### config.mk
export PLATFORM = asap7
export DESIGN_NAME = id4s_core
export DESIGN_NICKNAME = d
export VERILOG_FILES = /design/src/rtl/id4s_pkg.sv /design/src/rtl/id4s_lane.sv /design/src/rtl/id4s_core.sv
export SDC_FILE = /design/constraint.sdc
export NUM_CORES = 1
export LEC_CHECK = 0
export ABC_CLOCK_PERIOD_IN_PS = 170
export BUFFER_PORTS_ARGS = -buffer_cell BUFx2_ASAP7_75t_R
export CAP_MARGIN = 20
export CORE_AREA = 2.5 2.5 6.6 6.8
export CORNER = WC
export CTS_CLUSTER_SIZE = 10
export DETAILED_ROUTE_END_ITERATION = 10
export DIE_AREA = 0 0 9.1 9.3
export PLACE_DENSITY = 0.66
export SLEW_MARGIN = 30
export SYNTH_ARGS = -nofsm -noshare
export SYNTH_HDL_FRONTEND = slang
export SYNTH_HIERARCHICAL = 1
export SYNTH_MINIMUM_KEEP_SIZE = 0
export SYNTH_SLANG_ARGS = --single-unit
### constraint.sdc
# times in ps, capacitances in fF
create_clock -name GCLK_Pad -period 170 [get_ports GCLK_Pad]
set_clock_uncertainty 15 [all_clocks]
set_input_delay 0 -clock GCLK_Pad [delete_from_list [all_inputs] [get_ports GCLK_Pad]]
set_output_delay 0 -clock GCLK_Pad [all_outputs]
set_load 1 [all_outputs]
### src/rtl/id4s_pkg.sv
// Shared constants and types for the ID4s four-lane pulse array.
// Optional XNOR output mode is selected with ID4S_INVERT_R_EN.
package id4s_pkg;

    localparam int LANES = 4;
    localparam int R_EXTRA_LAT_MAX = 3;

    typedef logic [LANES-1:0] lane_vec_t;

endpackage

### src/rtl/id4s_lane.sv
// One ID4s lane: Q register, data/control delay lines and R register.
// ID4S_INVERT_R_EN selects XNOR for R and holds R at 0 until the pipe fills.
module id4s_lane
    import id4s_pkg::*;
#(
    parameter int R_EXTRA_LAT = 1
) (
    input  logic clk,
    input  logic rst_n,
    input  logic d,
    input  logic x,
    output logic q,
    output logic r
);

    if (R_EXTRA_LAT < 1 || R_EXTRA_LAT > R_EXTRA_LAT_MAX) begin : g_bad_lat
        $error("id4s_lane: R_EXTRA_LAT out of range");
    end

    // d_line[0] is the Q register; deeper taps carry data until R is due
    logic [R_EXTRA_LAT-1:0] d_line;
    logic [R_EXTRA_LAT-1:0] x_line;
    logic                   r_mix;

    assign q     = d_line[0];
    assign r_mix = d_line[R_EXTRA_LAT-1] ^ x_line[R_EXTRA_LAT-1];

    always_ff @(posedge clk or negedge rst_n) begin
        if (!rst_n) begin
            d_line <= '0;
            x_line <= '0;
        end else begin
            d_line[0] <= d;
            x_line[0] <= x;
            for (int i = 1; i < R_EXTRA_LAT; i++) begin
                d_line[i] <= d_line[i-1];
                x_line[i] <= x_line[i-1];
            end
        end
    end

`ifdef ID4S_INVERT_R_EN
    localparam logic [1:0] FILL_MAX = 2'(R_EXTRA_LAT);

    // Counts edges since reset release; R is meaningful once the taps hold real samples
    logic [1:0] fill;

    always_ff @(posedge clk or negedge rst_n) begin
        if (!rst_n) begin
            fill <= '0;
            r    <= 1'b0;
        end else begin
            if (fill < FILL_MAX) begin
                fill <= fill + 2'd1;
            end
            r <= (fill >= FILL_MAX) ? ~r_mix : 1'b0;
        end
    end
`else
    always_ff @(posedge clk or negedge rst_n) begin
        if (!rst_n) begin
            r <= 1'b0;
        end else begin
            r <= r_mix;
        end
    end
`endif

endmodule

### src/rtl/id4s_core.sv
// ID4s macro top: packs pad bits into lane vectors and instantiates the lanes.
// Optional XNOR output mode is selected with ID4S_INVERT_R_EN.
module id4s_core
    import id4s_pkg::*;
#(
    parameter int R_EXTRA_LAT = 1
) (
    input  logic GCLK_Pad,
    input  logic RSTN_Pad,
    input  logic D0_Pad,
    input  logic D1_Pad,
    input  logic D2_Pad,
    input  logic D3_Pad,
    input  logic X0_Pad,
    input  logic X1_Pad,
    input  logic X2_Pad,
    input  logic X3_Pad,
    output logic Q0_Pad,
    output logic Q1_Pad,
    output logic Q2_Pad,
    output logic Q3_Pad,
    output logic R0_Pad,
    output logic R1_Pad,
    output logic R2_Pad,
    output logic R3_Pad
);

    lane_vec_t d_vec;
    lane_vec_t x_vec;
    lane_vec_t q_vec;
    lane_vec_t r_vec;

    assign d_vec = {D3_Pad, D2_Pad, D1_Pad, D0_Pad};
    assign x_vec = {X3_Pad, X2_Pad, X1_Pad, X0_Pad};

    for (genvar i = 0; i < LANES; i++) begin : g_lane
        id4s_lane #(
            .R_EXTRA_LAT(R_EXTRA_LAT)
        ) u_lane (
            .clk  (GCLK_Pad),
            .rst_n(RSTN_Pad),
            .d    (d_vec[i]),
            .x    (x_vec[i]),
            .q    (q_vec[i]),
            .r    (r_vec[i])
        );
    end

    assign {Q3_Pad, Q2_Pad, Q1_Pad, Q0_Pad} = q_vec;
    assign {R3_Pad, R2_Pad, R1_Pad, R0_Pad} = r_vec;

endmodule

### asap7_excerpts/config.mk
# Some lines of asap7/config.mk
# The design's config.mk overrides what is set with ?=.
export DONT_USE_CELLS          = *x1p*_ASAP7* *xp*_ASAP7*
export DONT_USE_CELLS          += SDF* ICG*
export MIN_ROUTING_LAYER       ?= M2
export MIN_CLK_ROUTING_LAYER   ?= M4
export MAX_ROUTING_LAYER       ?= M7
### asap7_excerpts/tech.lef
# Some lines of asap7/lef/asap7_tech_1x_201209.lef
LAYER M2
  TYPE ROUTING ;
  DIRECTION HORIZONTAL ;
  WIDTH 0.018 ;
  PITCH 0.045 0.036 ;
END M2
LAYER M3
  TYPE ROUTING ;
  DIRECTION VERTICAL ;
  PITCH 0.036 ;
  WIDTH 0.018 ;
END M3
LAYER M4
  TYPE ROUTING ;
  DIRECTION HORIZONTAL ;
  PITCH 0.048 ;
  WIDTH 0.024 ;
END M4
LAYER M5
  TYPE ROUTING ;
  DIRECTION VERTICAL ;
  PITCH 0.048 ;
  WIDTH 0.024 ;
END M5
LAYER M6
  TYPE ROUTING ;
  DIRECTION HORIZONTAL ;
  PITCH 0.064 ;
  WIDTH 0.032 ;
END M6
LAYER M7
  TYPE ROUTING ;
  DIRECTION VERTICAL ;
  PITCH 0.064 ;
  WIDTH 0.032 ;
  TYPE ROUTING ;
  DIRECTION VERTICAL ;
END M7
# Some lines of asap7/lef/asap7sc7p5t_28_R_1x_220121a.lef
SITE asap7sc7p5t
  CLASS CORE ;
  SIZE 0.054 BY 0.270 ;
END asap7sc7p5t
### asap7_excerpts/setRC.tcl
# Some lines of asap7/setRC.tcl
# kohm/um and fF/um, for estimates until the routed wires are extracted.
set_layer_rc -layer M2 -resistance 4.62311E-02 -capacitance 1.84542E-01
set_layer_rc -layer M3 -resistance 3.63251E-02 -capacitance 1.53955E-01
set_layer_rc -layer M4 -resistance 2.03083E-02 -capacitance 1.89434E-01
set_layer_rc -layer M5 -resistance 1.93005E-02 -capacitance 1.71593E-01
set_layer_rc -layer M6 -resistance 1.18619E-02 -capacitance 1.76146E-01
set_layer_rc -layer M7 -resistance 1.25311E-02 -capacitance 1.47030E-01
set_wire_rc -signal -resistance 3.23151E-02 -capacitance 1.73323E-01
set_wire_rc -clock -resistance 5.13971E-02 -capacitance 1.44549E-01
### asap7_excerpts/cells.lib
/* An excerpt, not the whole library; the values are those that the flow read. Cells: for some kinds
   of gate, the type with the most instances after synthesis (run 1). Some cells of the worst setup
   path after synthesis (run 1) are included. Some of that path's arcs have their delay table, in
   full. Of an arc's conditions, only those that set its delay on the path are kept. Units and
   nominal conditions, the same in each file, are given once. Other cells, attributes and tables are
   omitted. */
/* asap7/lib/NLDM/asap7sc7p5t_INVBUF_RVT_SS_nldm_220122.lib.gz */
library (asap7sc7p5t_INVBUF_RVT_SS_nldm_211120) {
  delay_model : table_lookup;
  capacitive_load_unit (1,ff);
  leakage_power_unit : "1pW";
  time_unit : "1ps";
  voltage_unit : "1V";
  input_threshold_pct_fall : 50;
  input_threshold_pct_rise : 50;
  nom_temperature : 100;
  nom_voltage : 0.63;
  output_threshold_pct_fall : 50;
  output_threshold_pct_rise : 50;
  slew_lower_threshold_pct_fall : 10;
  slew_lower_threshold_pct_rise : 10;
  slew_upper_threshold_pct_fall : 90;
  slew_upper_threshold_pct_rise : 90;
  operating_conditions (PVT_0P63V_100C) {
    process : 1;
    temperature : 100;
    voltage : 0.63;
  }
  cell (INVx1_ASAP7_75t_R) {
    area : 0.04374;
    leakage_power () {
      value : 707.158;
    }
    pin (Y) {
      direction : output;
      function : "!A";
    }
    pin (A) {
      direction : input;
      capacitance : 0.578766;
    }
  }
}
/* asap7/lib/NLDM/asap7sc7p5t_SEQ_RVT_SS_nldm_220123.lib */
library (asap7sc7p5t_SEQ_RVT_SS_nldm_220123) {
  lu_table_template (delay_template_7x7) {
    variable_1 : input_net_transition;
    variable_2 : total_output_net_capacitance;
  }
  cell (DFFASRHQNx1_ASAP7_75t_R) {
    area : 0.37908;
    leakage_power () {
      value : 4004.39;
    }
    pin (QN) {
      direction : output;
      function : "IQN";
      timing () {
        related_pin : "CLK";
        timing_sense : non_unate;
        timing_type : rising_edge;
        cell_rise (delay_template_7x7) {
          index_1 ("5, 10, 20, 40, 80, 160, 320");
          index_2 ("0.72, 1.44, 2.88, 5.76, 11.52, 23.04, 46.08");
          values ( \
            "75.4111, 83.5419, 97.0244, 119.339, 158.132, 232.379, 380.235", \
            "77.2531, 85.3986, 98.8772, 121.191, 159.987, 234.236, 382.081", \
            "80.9714, 89.1247, 102.605, 124.919, 163.711, 237.961, 385.814", \
            "87.9139, 96.0466, 109.524, 131.846, 170.7, 245.036, 392.446", \
            "98.813, 106.946, 120.426, 142.748, 181.592, 255.913, 403.476", \
            "114.235, 122.371, 135.837, 158.144, 196.988, 271.286, 418.959", \
            "135.732, 143.872, 157.338, 179.663, 218.5, 292.651, 440.443" \
          );
        }
      }
    }
    pin (CLK) {
      direction : input;
      capacitance : 0.433982;
    }
    pin (D) {
      direction : input;
      capacitance : 0.527811;
    }
    pin (RESETN) {
      direction : input;
      capacitance : 0.704025;
    }
    pin (SETN) {
      direction : input;
      capacitance : 1.02641;
    }
    ff (IQN,IQNN) {
      clear : "!SETN";
      clocked_on : "CLK";
      next_state : "!D";
      preset : "!RESETN";
    }
  }
}
/* asap7/lib/NLDM/asap7sc7p5t_SIMPLE_RVT_SS_nldm_211120.lib.gz */
library (asap7sc7p5t_SIMPLE_RVT_SS_nldm_211120) {
  lu_table_template (delay_template_7x7_x1) {
    variable_1 : input_net_transition;
    variable_2 : total_output_net_capacitance;
  }
  cell (TIEHIx1_ASAP7_75t_R) {
    area : 0.04374;
    leakage_power () {
      value : 1.12852;
    }
    pin (H) {
      direction : output;
      function : "1";
    }
  }
  cell (XOR2x1_ASAP7_75t_R) {
    area : 0.17496;
    leakage_power () {
      value : 3092.04;
    }
    pin (Y) {
      direction : output;
      function : "(A * !B) + (!A * B)";
      timing () {
        related_pin : "B";
        timing_sense : positive_unate;
        timing_type : combinational;
        when : "!A";
        cell_rise (delay_template_7x7_x1) {
          index_1 ("5, 10, 20, 40, 80, 160, 320");
          index_2 ("0.72, 1.44, 2.88, 5.76, 11.52, 23.04, 46.08");
          values ( \
            "25.9471, 30.6993, 39.6539, 57.4518, 93.3618, 165.824, 311.131", \
            "27.6554, 32.4174, 41.4436, 59.3597, 95.2667, 167.694, 313.033", \
            "30.8184, 35.5638, 44.7181, 62.7635, 98.8917, 171.274, 316.52", \
            "36.2971, 41.0464, 50.3564, 68.565, 104.896, 177.436, 322.745", \
            "44.405, 49.2344, 58.3816, 76.6341, 113.04, 185.682, 330.989", \
            "55.684, 60.5594, 69.8657, 88.1057, 124.273, 197.029, 342.365", \
            "70.5019, 75.7574, 85.1762, 103.406, 139.303, 211.938, 357.383" \
          );
        }
      }
    }
    pin (A) {
      direction : input;
      capacitance : 1.40758;
    }
    pin (B) {
      direction : input;
      capacitance : 1.41527;
    }
  }
}
-- The excerpt's cells in the synthesized netlist (run 1)
- cells by type (cell type ; count ; area (sq um)):
    DFFASRHQNx1 ; 12 ; 4.549
    INVx1 ; 8 ; 0.350
    XOR2x1 ; 4 ; 0.700
    TIEHIx1 ; 4 ; 0.175
    total ; 28 ; 5.774

-- Worst setup path after synthesis (run 1), arc by arc
No wires, ideal clock.
- kind: register to register
- launch clock arrival: 0.0 ps
- arcs (cell type ; arc ; transitions ; input slew (ps) ; load capacitance (fF) ; arc delay (ps)):
    DFFASRHQNx1 ; CLK -> QN ; rise -> rise ; 0.0 ; 1.99 ; 86.9
    XOR2x1 ; B -> Y ; rise -> rise ; 49.5 ; 0.53 ; 37.0
- arrival: 123.8 ps
- required time: 117.3 ps
- path slack: -6.5 ps

==> results of run 1 <==
==> layout make-up <==
| class | count | area (sq um) |
|---|---|---|
| Clock buffer | 3 | 0.219 |
| Fill cell | 101 | 5.45 |
| Inverter | 8 | 0.350 |
| Multi-Input combinational cell | 4 | 0.700 |
| Sequential cell | 12 | 4.55 |
| Tap cell | 30 | 0.875 |
| Tie cell | 12 | 0.525 |
| Timing Repair Buffer | 49 | 3.73 |
==> registers in the layout, indices dropped and copies added (netlist names) <==
register	count
g_lane.u_lane/x_line	4
g_lane.u_lane/q	4
g_lane.u_lane/r	4
==> cell families after synthesis <==
kind of cell,after synthesis
XOR/XNOR,4
buffers and inverters,8
flip-flops,12
other,4
==> report_power, final <==
part | internal (W) | leakage, nW | switching [W] | total, W
Sequential | 0.0000573 | 30.0 | 0.00000190 | 0.0000592
Combinational | 0.0000158 | 60.4 | 0.00000904 | 0.0000249
Clock | 0.0000141 | 2.83 | 0.0000182 | 0.0000323
Total | 0.0000873 | 93.3 | 0.0000291 | 0.000116
==> repair_timing <==
| item | 4_1_cts | 5_1_grt |
|---|---|---|
| hold buffers | 28 | 0 |
| endpoints found under the setup margin | 12 | 12 |
| setup buffers | 4 | 1 |
| hold endpoints to repair | 20 | 0 |
| cloned | 0 | 0 |
| resized for setup | 10 | 1 |
==> worst max-delay path, stage by stage (launching register included) <==
cell and delay [ps]:
DFFASRHQNx1 98, INVx1 20, BUFx3 27
==> layer usage <==
metal,up-vias,global-route usage [%]
M7,-,0
M6,0,0
M5,0,2.29
M4,8,1.39
M3,18,3.43
M2,212,2.75
M1,175,-
==> placed cells by master (no fill, tap or decap) <==
| cell | count |
|---|---|
| TIEHIx1 | 12 |
| XOR2x1 | 4 |
| DFFASRHQNx1 | 12 |
| BUFx3 | 11 |
| INVx1 | 8 |
| BUFx2 | 41 |
==> path summary, 6_finish.rpt <==
path,endpoint,slack (ps),startpoint
min reg2reg,g_lane[2].u_lane/r$_DFF_PN0_,66,g_lane[2].u_lane/x_line$_DFF_PN0_
max reg2reg,g_lane[0].u_lane/r$_DFF_PN0_,-26,g_lane[0].u_lane/q$_DFF_PN0_
max in group asynchronous,g_lane[1].u_lane/q$_DFF_PN0_,95,RSTN_Pad
max,Q0_Pad,-48,g_lane[0].u_lane/q$_DFF_PN0_
min,g_lane[0].u_lane/q$_DFF_PN0_,3,D0_Pad
min in group asynchronous,g_lane[2].u_lane/r$_DFF_PN0_,17,RSTN_Pad
==> metrics by stage <==
stage	setup TNS, ps	std cells	hold slack, ps	worst slack (ps)	area (sq um)
floorplan	-26.0	36	-43.2	-6.50	6.12
global placement	-30.2	83	-8.25	-8.35	8.24
detailed placement	-40.7	83	-8.04	-10.5	8.24
CTS	-449	118	0.941	-50.3	10.9
global route	-527	118	0.140	-58.4	10.9
finish	-427	118	3.43	-47.9	10.9
==> results.yml, run 1 <==
timing:
  min_period_over_period_pct: 128
  fmax_mhz: 4590
  maxSlewViolCount: 0
  layout_setup_ws_ps: -47.9
  fin_crit_ps: 218
  max_slew.worst_pin.slew_ps: 77.2
  hold_viol_final: 0
  rsz0062_at_grt: "yes"
  setup_viol: 12
  maxSlewHeadroom_pct: 75.9
final_layout:
  postLayoutCoreUtil_pct: 66.8
  drive_gt1_share_pct: 59.1
  antenna_cells: 0
  nets: 100
  area_growth_pct: 89.6
hold_path:
  hold_class: "input pin to flip-flop"
  min_path_cells: 4
critical_path:
  cp_data_required_time_ps: 155
  start_kind: "flip-flop"
  r2r_cells: 2
  endpoint_kind: "output port"
  path_class: "flip-flop to output port"
  crit_arrival_ps: 203
  cp_max_fo: 2
cts:
  cts_tree: "built"
  root_buffer: "BUFx2"
  cts_buffer_depth: 2
  cts.clk_slew.worst_paths_ps: 30
  insertion_delay_ps: 57
  cts.sinks: 12
  cts_buffers: 3
  ctsHtreeMaxLevel: 1
pwr:
  p_total_w: 0.000116
  ir_drop_mv: 3.25
  leakage_nw: 93.3
  power_density_nw_per_um2: 10600
logic_synthesis:
  synth_compound_area_share_pct: 0
  synth_most_common_cell: "DFFASRHQNx1"
  synth.top_cell.area_share_pct: 78.8
  ys_top_cells_by_area: "DFFASRHQNx1 (79%), XOR2x1 (12%), INVx1 (6.1%), TIEHIx1 (3.0%)"
  synth_top_area_cell: "DFFASRHQNx1"
  ys_seq_area_share_pct: 78.8
  synth_comb_area_leader: "XOR/XNOR gates"
  synth_xor_area_share_pct: 12.1
  synth_seq_cells: 12
  synth_fa_ha_area_share_pct: 0
  ys.flop_type: "DFFASRHQNx1"
  syn-instance-count: 28
  ys_types: 4
  yosys.area_share.simple_pct: 0
  syn_area_per_cell_sq_um: 0.206
  synth_common_cells: "DFFASRHQNx1 (12), INVx1 (8), TIEHIx1 (4), XOR2x1 (4)"
  ys_async_sr_fraction_pct: 100
  syn-cell-area_sq_um: 5.77
  ys_warn_count: 36
global_route:
  grt_util_all_layers_pct: 1.97
  grt_max_degree: 13
  grt_pass1_wl_microns: 205
  grt_overflow: 0
  grt_pass1_vias: 490
status:
  status: "complete, but fails checks"
  violations: "negative setup slack"
die:
  start_util_pct: 35.2
  die-area_sq_um: 84.6
  row_count: 15
  core_sq_um: 16.4
  ios: 18
  die_w_microns: 9.10
  dieHeight_microns: 9.30
routing:
  ant_nets: 0
  drc: 0
  post_drt_wl_per_cell_microns: 0.966
  wl_m3_microns: 50
  top_layer: "M5"
  drt-m2-wl_microns: 30
  dr_total_vias: 413
  first_pass_iters: 3
  m4_length_microns: 19
  first_iter_violations: 2
  viasPerCell: 3.50
  wl_microns: 114
placed_design:
  io_buffers: 17
  hpwlAfterDp_microns: 87.9
  gp_congestion: 0.439
job:
  maxCapViolations: 0
Power figures use the tool's default switching activity.
==> run 2, diff against run 1 <==
Settings changed: BUFFER_PORTS_ARGS -buffer_cell BUFx2_ASAP7_75t_R to -buffer_cell BUFx3_ASAP7_75t_R.
==> run 2 against run 1 <==
Against the previous run: the run still ends with negative setup slack unresolved; count of clock-buffer cells in the layout is the same; utilization up 4.4 points; sequential power is essentially flat; critical path depth unchanged; fmax decreased by 1.1%; routed wire length up 12%; global-route usage increased by 0.067 points; combinational power rose by 14%; critical endpoint is now Q2_Pad.
==> results.yml, run 2 (same netlist as run 1, synthesis figures left out) <==
status:
  status: "complete, but fails checks"
  violations: "negative setup slack"
pwr:
  swShare_pct: 25.3
  p_clk_share_pct: 27.3
  intPower_w: 0.0000901
  power_density_nw_per_um2: 10300
  pwr-share-seq_pct: 49.0
  p_sw_w: 0.0000306
  ir_drop_mv: 2.85
  p_comb_share_pct: 23.6
  leakage_nw: 106
die:
  dieHeight_microns: 9.30
  row_count: 15
  start_util_pct: 35.2
  die-area_sq_um: 84.6
  ios: 18
  die_w_microns: 9.10
  core_sq_um: 16.4
routing:
  first_pass_iters: 2
  first_iter_violations: 19
  m4_length_microns: 21
  post_drt_wl_per_cell_microns: 1.02
  drt-m2-wl_microns: 36
  dr_total_vias: 460
  viasPerCell: 3.65
  drc: 0
  ant_nets: 0
  wl_m3_microns: 54
  wl_microns: 128
final_layout:
  design_area_sq_um: 11.7
  mostFrequentLayoutCell: "BUFx2"
  nets: 108
  area_growth_pct: 102
  drive_gt1_share_pct: 62.5
  layout_common_cells: "BUFx2 (39), BUFx3 (21), DFFASRHQNx1 (12), TIEHIx1 (12), INVx1 (8)"
  antenna_cells: 0
  fin_cells: 126
placed_design:
  dp.cells: 83
  dp_slack_ps: -11.5
  hpwlAfterDp_microns: 87.8
  gp_congestion: 0.435
  io_buffers: 17
  dpl_cell_area_sq_um: 8.49
job:
  maxCapViolations: 0
global_route:
  grt_overflow: 0
  grt_pass1_wl_microns: 204
  grt_max_degree: 13
  grt_util_all_layers_pct: 2.03
  grt_pass1_vias: 445
critical_path:
  cp_top_family: "flip-flops"
  worstPathCellList: "INVx1, BUFx3"
  critPathBufInv: 2
  crit_arrival_ps: 205
  endpoint_kind: "output port"
  worst_path_largest_cell_delay_ps: 100
  start_kind: "flip-flop"
  path_class: "flip-flop to output port"
  crit_path_top_delay_cell: "DFFASRHQNx1"
  cp_data_required_time_ps: 155
  cp_max_fo: 2
timing:
  fmax_mhz: 4540
  max_slew.worst_pin.slew_ps: 78.7
  rsz0062_at_grt: "yes"
  fin_crit_ps: 220
  hold_viol_final: 0
  setup_viol: 12
  whs_ps: 15.2
  min_period_over_period_pct: 130
  maxSlewHeadroom_pct: 75.4
  setup_tns_ps: -430
  maxSlewViolCount: 0
  layout_setup_ws_ps: -50.4
cts:
  cts_buffer_depth: 2
  ctsHtreeMaxLevel: 1
  cts_buffers: 3
  cts_tree: "built"
  root_buffer: "BUFx2"
  cts.clk_slew.worst_paths_ps: 31
  insertion_delay_ps: 58
  cts.sinks: 12
hold_path:
  hold_class: "input pin to asynchronous set/reset pin"
## run 2: cell count changes in the layout (fill, tap and decap cells not counted)
cell and change:
BUFx2 -2, BUFx3 +10
## run 2: layer usage
layer / global-route usage [%] / vias up / part of all wire (%)
M7: 0 / - / 0
M6: 0 / 0 / 0
M5: 2.25 / 0 / 12
M4: 1.49 / 10 / 16
M3: 3.40 / 21 / 42
M2: 3.10 / 240 / 28
M1: - / 189 / -
## run 2: power groups by stage
stage	logic [W]	registers, W	clock network, W
global route	0.0000304	0.0000594	0.0000359
finish	0.0000285	0.0000592	0.0000330
CTS	0.0000267	0.0000593	0.0000333
floorplan	0.00000556	0.0000607	0
detailed placement	0.0000161	0.0000609	0
global placement	0.0000159	0.0000607	0
## run 2: area by class of cell
type | instances | area (sq um)
sequential | 12 | 4.55
tap | 30 | 0.875
inverter | 8 | 0.350
multi-input combinational | 4 | 0.700
timing repair buffer | 57 | 4.46
clock buffer | 3 | 0.219
fill | 79 | 4.72
tie | 12 | 0.525
## run 2: path summary, 6_finish.rpt
kind | from | to | slack, ps | cells past startpoint
max in group asynchronous | RSTN_Pad | g_lane[0].u_lane/q$_DFF_PN0_ | 97 | 5
worst max register to register | g_lane[2].u_lane/q$_DFF_PN0_ | g_lane[2].u_lane/r$_DFF_PN0_ | -28 | 2
worst min-delay path | RSTN_Pad | g_lane[3].u_lane/x_line$_DFF_PN0_ | 15 | 5
worst max-delay path | g_lane[2].u_lane/q$_DFF_PN0_ | Q2_Pad | -50 | 2
min in group GCLK_Pad | X3_Pad | g_lane[3].u_lane/x_line$_DFF_PN0_ | 27 | 5
worst min register to register | g_lane[0].u_lane/x_line$_DFF_PN0_ | g_lane[0].u_lane/r$_DFF_PN0_ | 66 | 1
## run 2: what timing repair did
item,CTS,global route
pin swaps,0,1
endpoints found under the hold margin,20,5
gates resized for setup,3,1
setup buffers,3,1
hold buffers,31,5
cloned,0,0
setup endpoints to repair,12,12
## run 2: through the flow
step                      utilization, %  total power [W]
after global routing                71.2         0.000126
after global placement              51.7        0.0000766
final                               71.2         0.000121
after floorplan                        -        0.0000663
after detailed placement            51.7        0.0000770
after CTS                           68.4         0.000119
## run 2: worst register-to-register path, stage delays in order, from the launching register on
cell,delay (ps)
DFFASRHQNx1,94
BUFx3,35
XOR2x1,29
==> run 3, diff against run 2 <==
--- a/config.mk
+++ b/config.mk
@@ -6,5 +6,4 @@
 export NUM_CORES = 1
 export LEC_CHECK = 0
-export ABC_CLOCK_PERIOD_IN_PS = 170
 export BUFFER_PORTS_ARGS = -buffer_cell BUFx3_ASAP7_75t_R
 export CAP_MARGIN = 20
@@ -14,4 +13,5 @@
 export DETAILED_ROUTE_END_ITERATION = 10
 export DIE_AREA = 0 0 9.1 9.3
+export GPL_ROUTABILITY_DRIVEN = 0
 export PLACE_DENSITY = 0.66
 export SLEW_MARGIN = 30
==> constraint.sdc (replaced) <==
# times in ps, capacitances in fF
create_clock -name GCLK_Pad -period 170 [get_ports GCLK_Pad]
set_clock_uncertainty 15 [all_clocks]
set_input_delay 34 -clock GCLK_Pad [delete_from_list [all_inputs] [get_ports GCLK_Pad]]
set_output_delay 34 -clock GCLK_Pad [all_outputs]
set_load 1 [all_outputs]
==> run 3 against run 2 <==
Against the previous run: the flow still finishes with violations (negative setup slack); final area fell by 11%; sequential cell count did not move; register-to-register slack improved by 3 ps; fmax fell by 12%; non-clock buffer count fell by 18; critical path depth did not move; count of clock-buffer cells in the layout did not move; sequential power barely moved; routed wire length fell by 20%; die area did not move; largest power group unchanged; highest routed layer unchanged.
==> results.yml, run 3 (same netlist as run 1, synthesis figures left out) <==
placed_design:
  hpwlAfterDp_microns: 85.5
  io_buffers: 17
  dp_slack_ps: -24.5
  dpl_cell_area_sq_um: 8.49
critical_path:
  endpoint_kind: "output port"
  crit_arrival_ps: 203
  cp_max_fo: 2
  cp_data_required_time_ps: 121
  start_kind: "flip-flop"
  path_class: "flip-flop to output port"
timing:
  rsz0062_at_grt: "yes"
  fin_crit_ps: 252
  maxSlewViolCount: 0
  whs_ps: 3.65
  maxSlewHeadroom_pct: 75.8
  setup_viol: 12
  max_slew.worst_pin.slew_ps: 77.4
  min_period_over_period_pct: 148
  fmax_mhz: 3970
  hold_viol_final: 0
  layout_setup_ws_ps: -81.6
routing:
  wl_microns: 102
  ant_nets: 0
  m4_length_microns: 18
  first_iter_violations: 11
  dr_total_vias: 384
  wl_m3_microns: 42
  viasPerCell: 3.56
  drt-m2-wl_microns: 27
  post_drt_wl_per_cell_microns: 0.944
  drc: 0
  first_pass_iters: 2
die:
  core_sq_um: 16.4
  die-area_sq_um: 84.6
  start_util_pct: 35.2
  row_count: 15
  dieHeight_microns: 9.30
  die_w_microns: 9.10
  ios: 18
final_layout:
  design_area_sq_um: 10.4
  nets: 90
  postLayoutCoreUtil_pct: 63.2
  drive_gt1_share_pct: 53.8
  layout_common_cells: "BUFx2 (21), BUFx3 (21), DFFASRHQNx1 (12), TIEHIx1 (12), INVx1 (8)"
  antenna_cells: 0
  area_growth_pct: 79.5
  fill_cells: 95
cts:
  cts.clk_slew.worst_paths_ps: 29
  cts_buffers: 3
  cts.sinks: 12
  cts_tree: "built"
  ctsHtreeMaxLevel: 1
  insertion_delay_ps: 57
  cts_buffer_depth: 2
  root_buffer: "BUFx2"
pwr:
  power_density_nw_per_um2: 11000
  leakage_nw: 88.6
  ir_drop_mv: 3.47
status:
  violations: "negative setup slack"
  status: "complete, but fails checks"
job:
  maxCapViolations: 0
global_route:
  grt_overflow: 0
  grt_util_all_layers_pct: 1.81
  grt_pass1_vias: 401
  grt_pass1_wl_microns: 175
  grt_max_degree: 13
hold_path:
  hold_class: "input pin to asynchronous set/reset pin"
run 3: cell count changes in the layout (fill, tap and decap cells not counted):
| cell | previous run | this run |
|---|---|---|
| BUFx2 | 39 | 21 |
run 3: path summary, 6_finish.rpt:
path / start / endpoint / slack, ps / depth (start not counted)
min: RSTN_Pad / g_lane[3].u_lane/q$_DFF_PN0_ / 4 / 3
max in group asynchronous: RSTN_Pad / g_lane[1].u_lane/q$_DFF_PN0_ / 110 / 3
min in group GCLK_Pad: D2_Pad / g_lane[2].u_lane/q$_DFF_PN0_ / 9 / 3
min reg2reg: g_lane[2].u_lane/x_line$_DFF_PN0_ / g_lane[2].u_lane/r$_DFF_PN0_ / 66 / 1
max: g_lane[1].u_lane/q$_DFF_PN0_ / Q1_Pad / -82 / 2
max reg2reg: g_lane[1].u_lane/q$_DFF_PN0_ / g_lane[1].u_lane/r$_DFF_PN0_ / -25 / 2
run 3: critical path, stage by stage (launching register included):
cell	delay, ps
DFFASRHQNx1	98
INVx1	20
BUFx3	28
run 3: routing by layer:
metal	global-route usage, %	part of all wire (%)
M7	0	0
M6	0	0
M5	2.44	14
M4	1.34	18
M3	2.82	41
M2	2.58	26
run 3: repair_timing:
item	4_1_cts	5_1_grt
pin swaps	1	1
endpoints found under the setup margin	12	12
endpoints found under the hold margin	20	0
hold buffers	18	0
cloned	0	0
gates resized for setup	2	2
setup buffers	4	2
run 3: through the flow:
| stage | instances | power, W | setup TNS (ps) |
|---|---|---|---|
| finish | 108 | 0.000114 | -694 |
| global route | 108 | 0.000120 | -810 |
| CTS | 108 | 0.000116 | -715 |
| detailed placement | 83 | 0.0000769 | -142 |
| global placement | 83 | 0.0000767 | -129 |
| floorplan | 36 | 0.0000663 | -26.0 |
run 3: area by class of cell:
class,count,area [sq um],share of cell area (%)
Tap cell,30,0.875,8.44
Timing Repair Buffer,39,3.15,30.4
Multi-Input combinational cell,4,0.700,6.75
Tie cell,12,0.525,5.06
Inverter,8,0.350,3.38
Clock buffer,3,0.219,2.11
Sequential cell,12,4.55,43.9
run 3: report_power, final:
group / internal, W / switching, W / total (W)
sequential: 0.0000573 / 0.00000189 / 0.0000592
clock: 0.0000141 / 0.0000182 / 0.0000323
combinational: 0.0000146 / 0.00000832 / 0.0000230
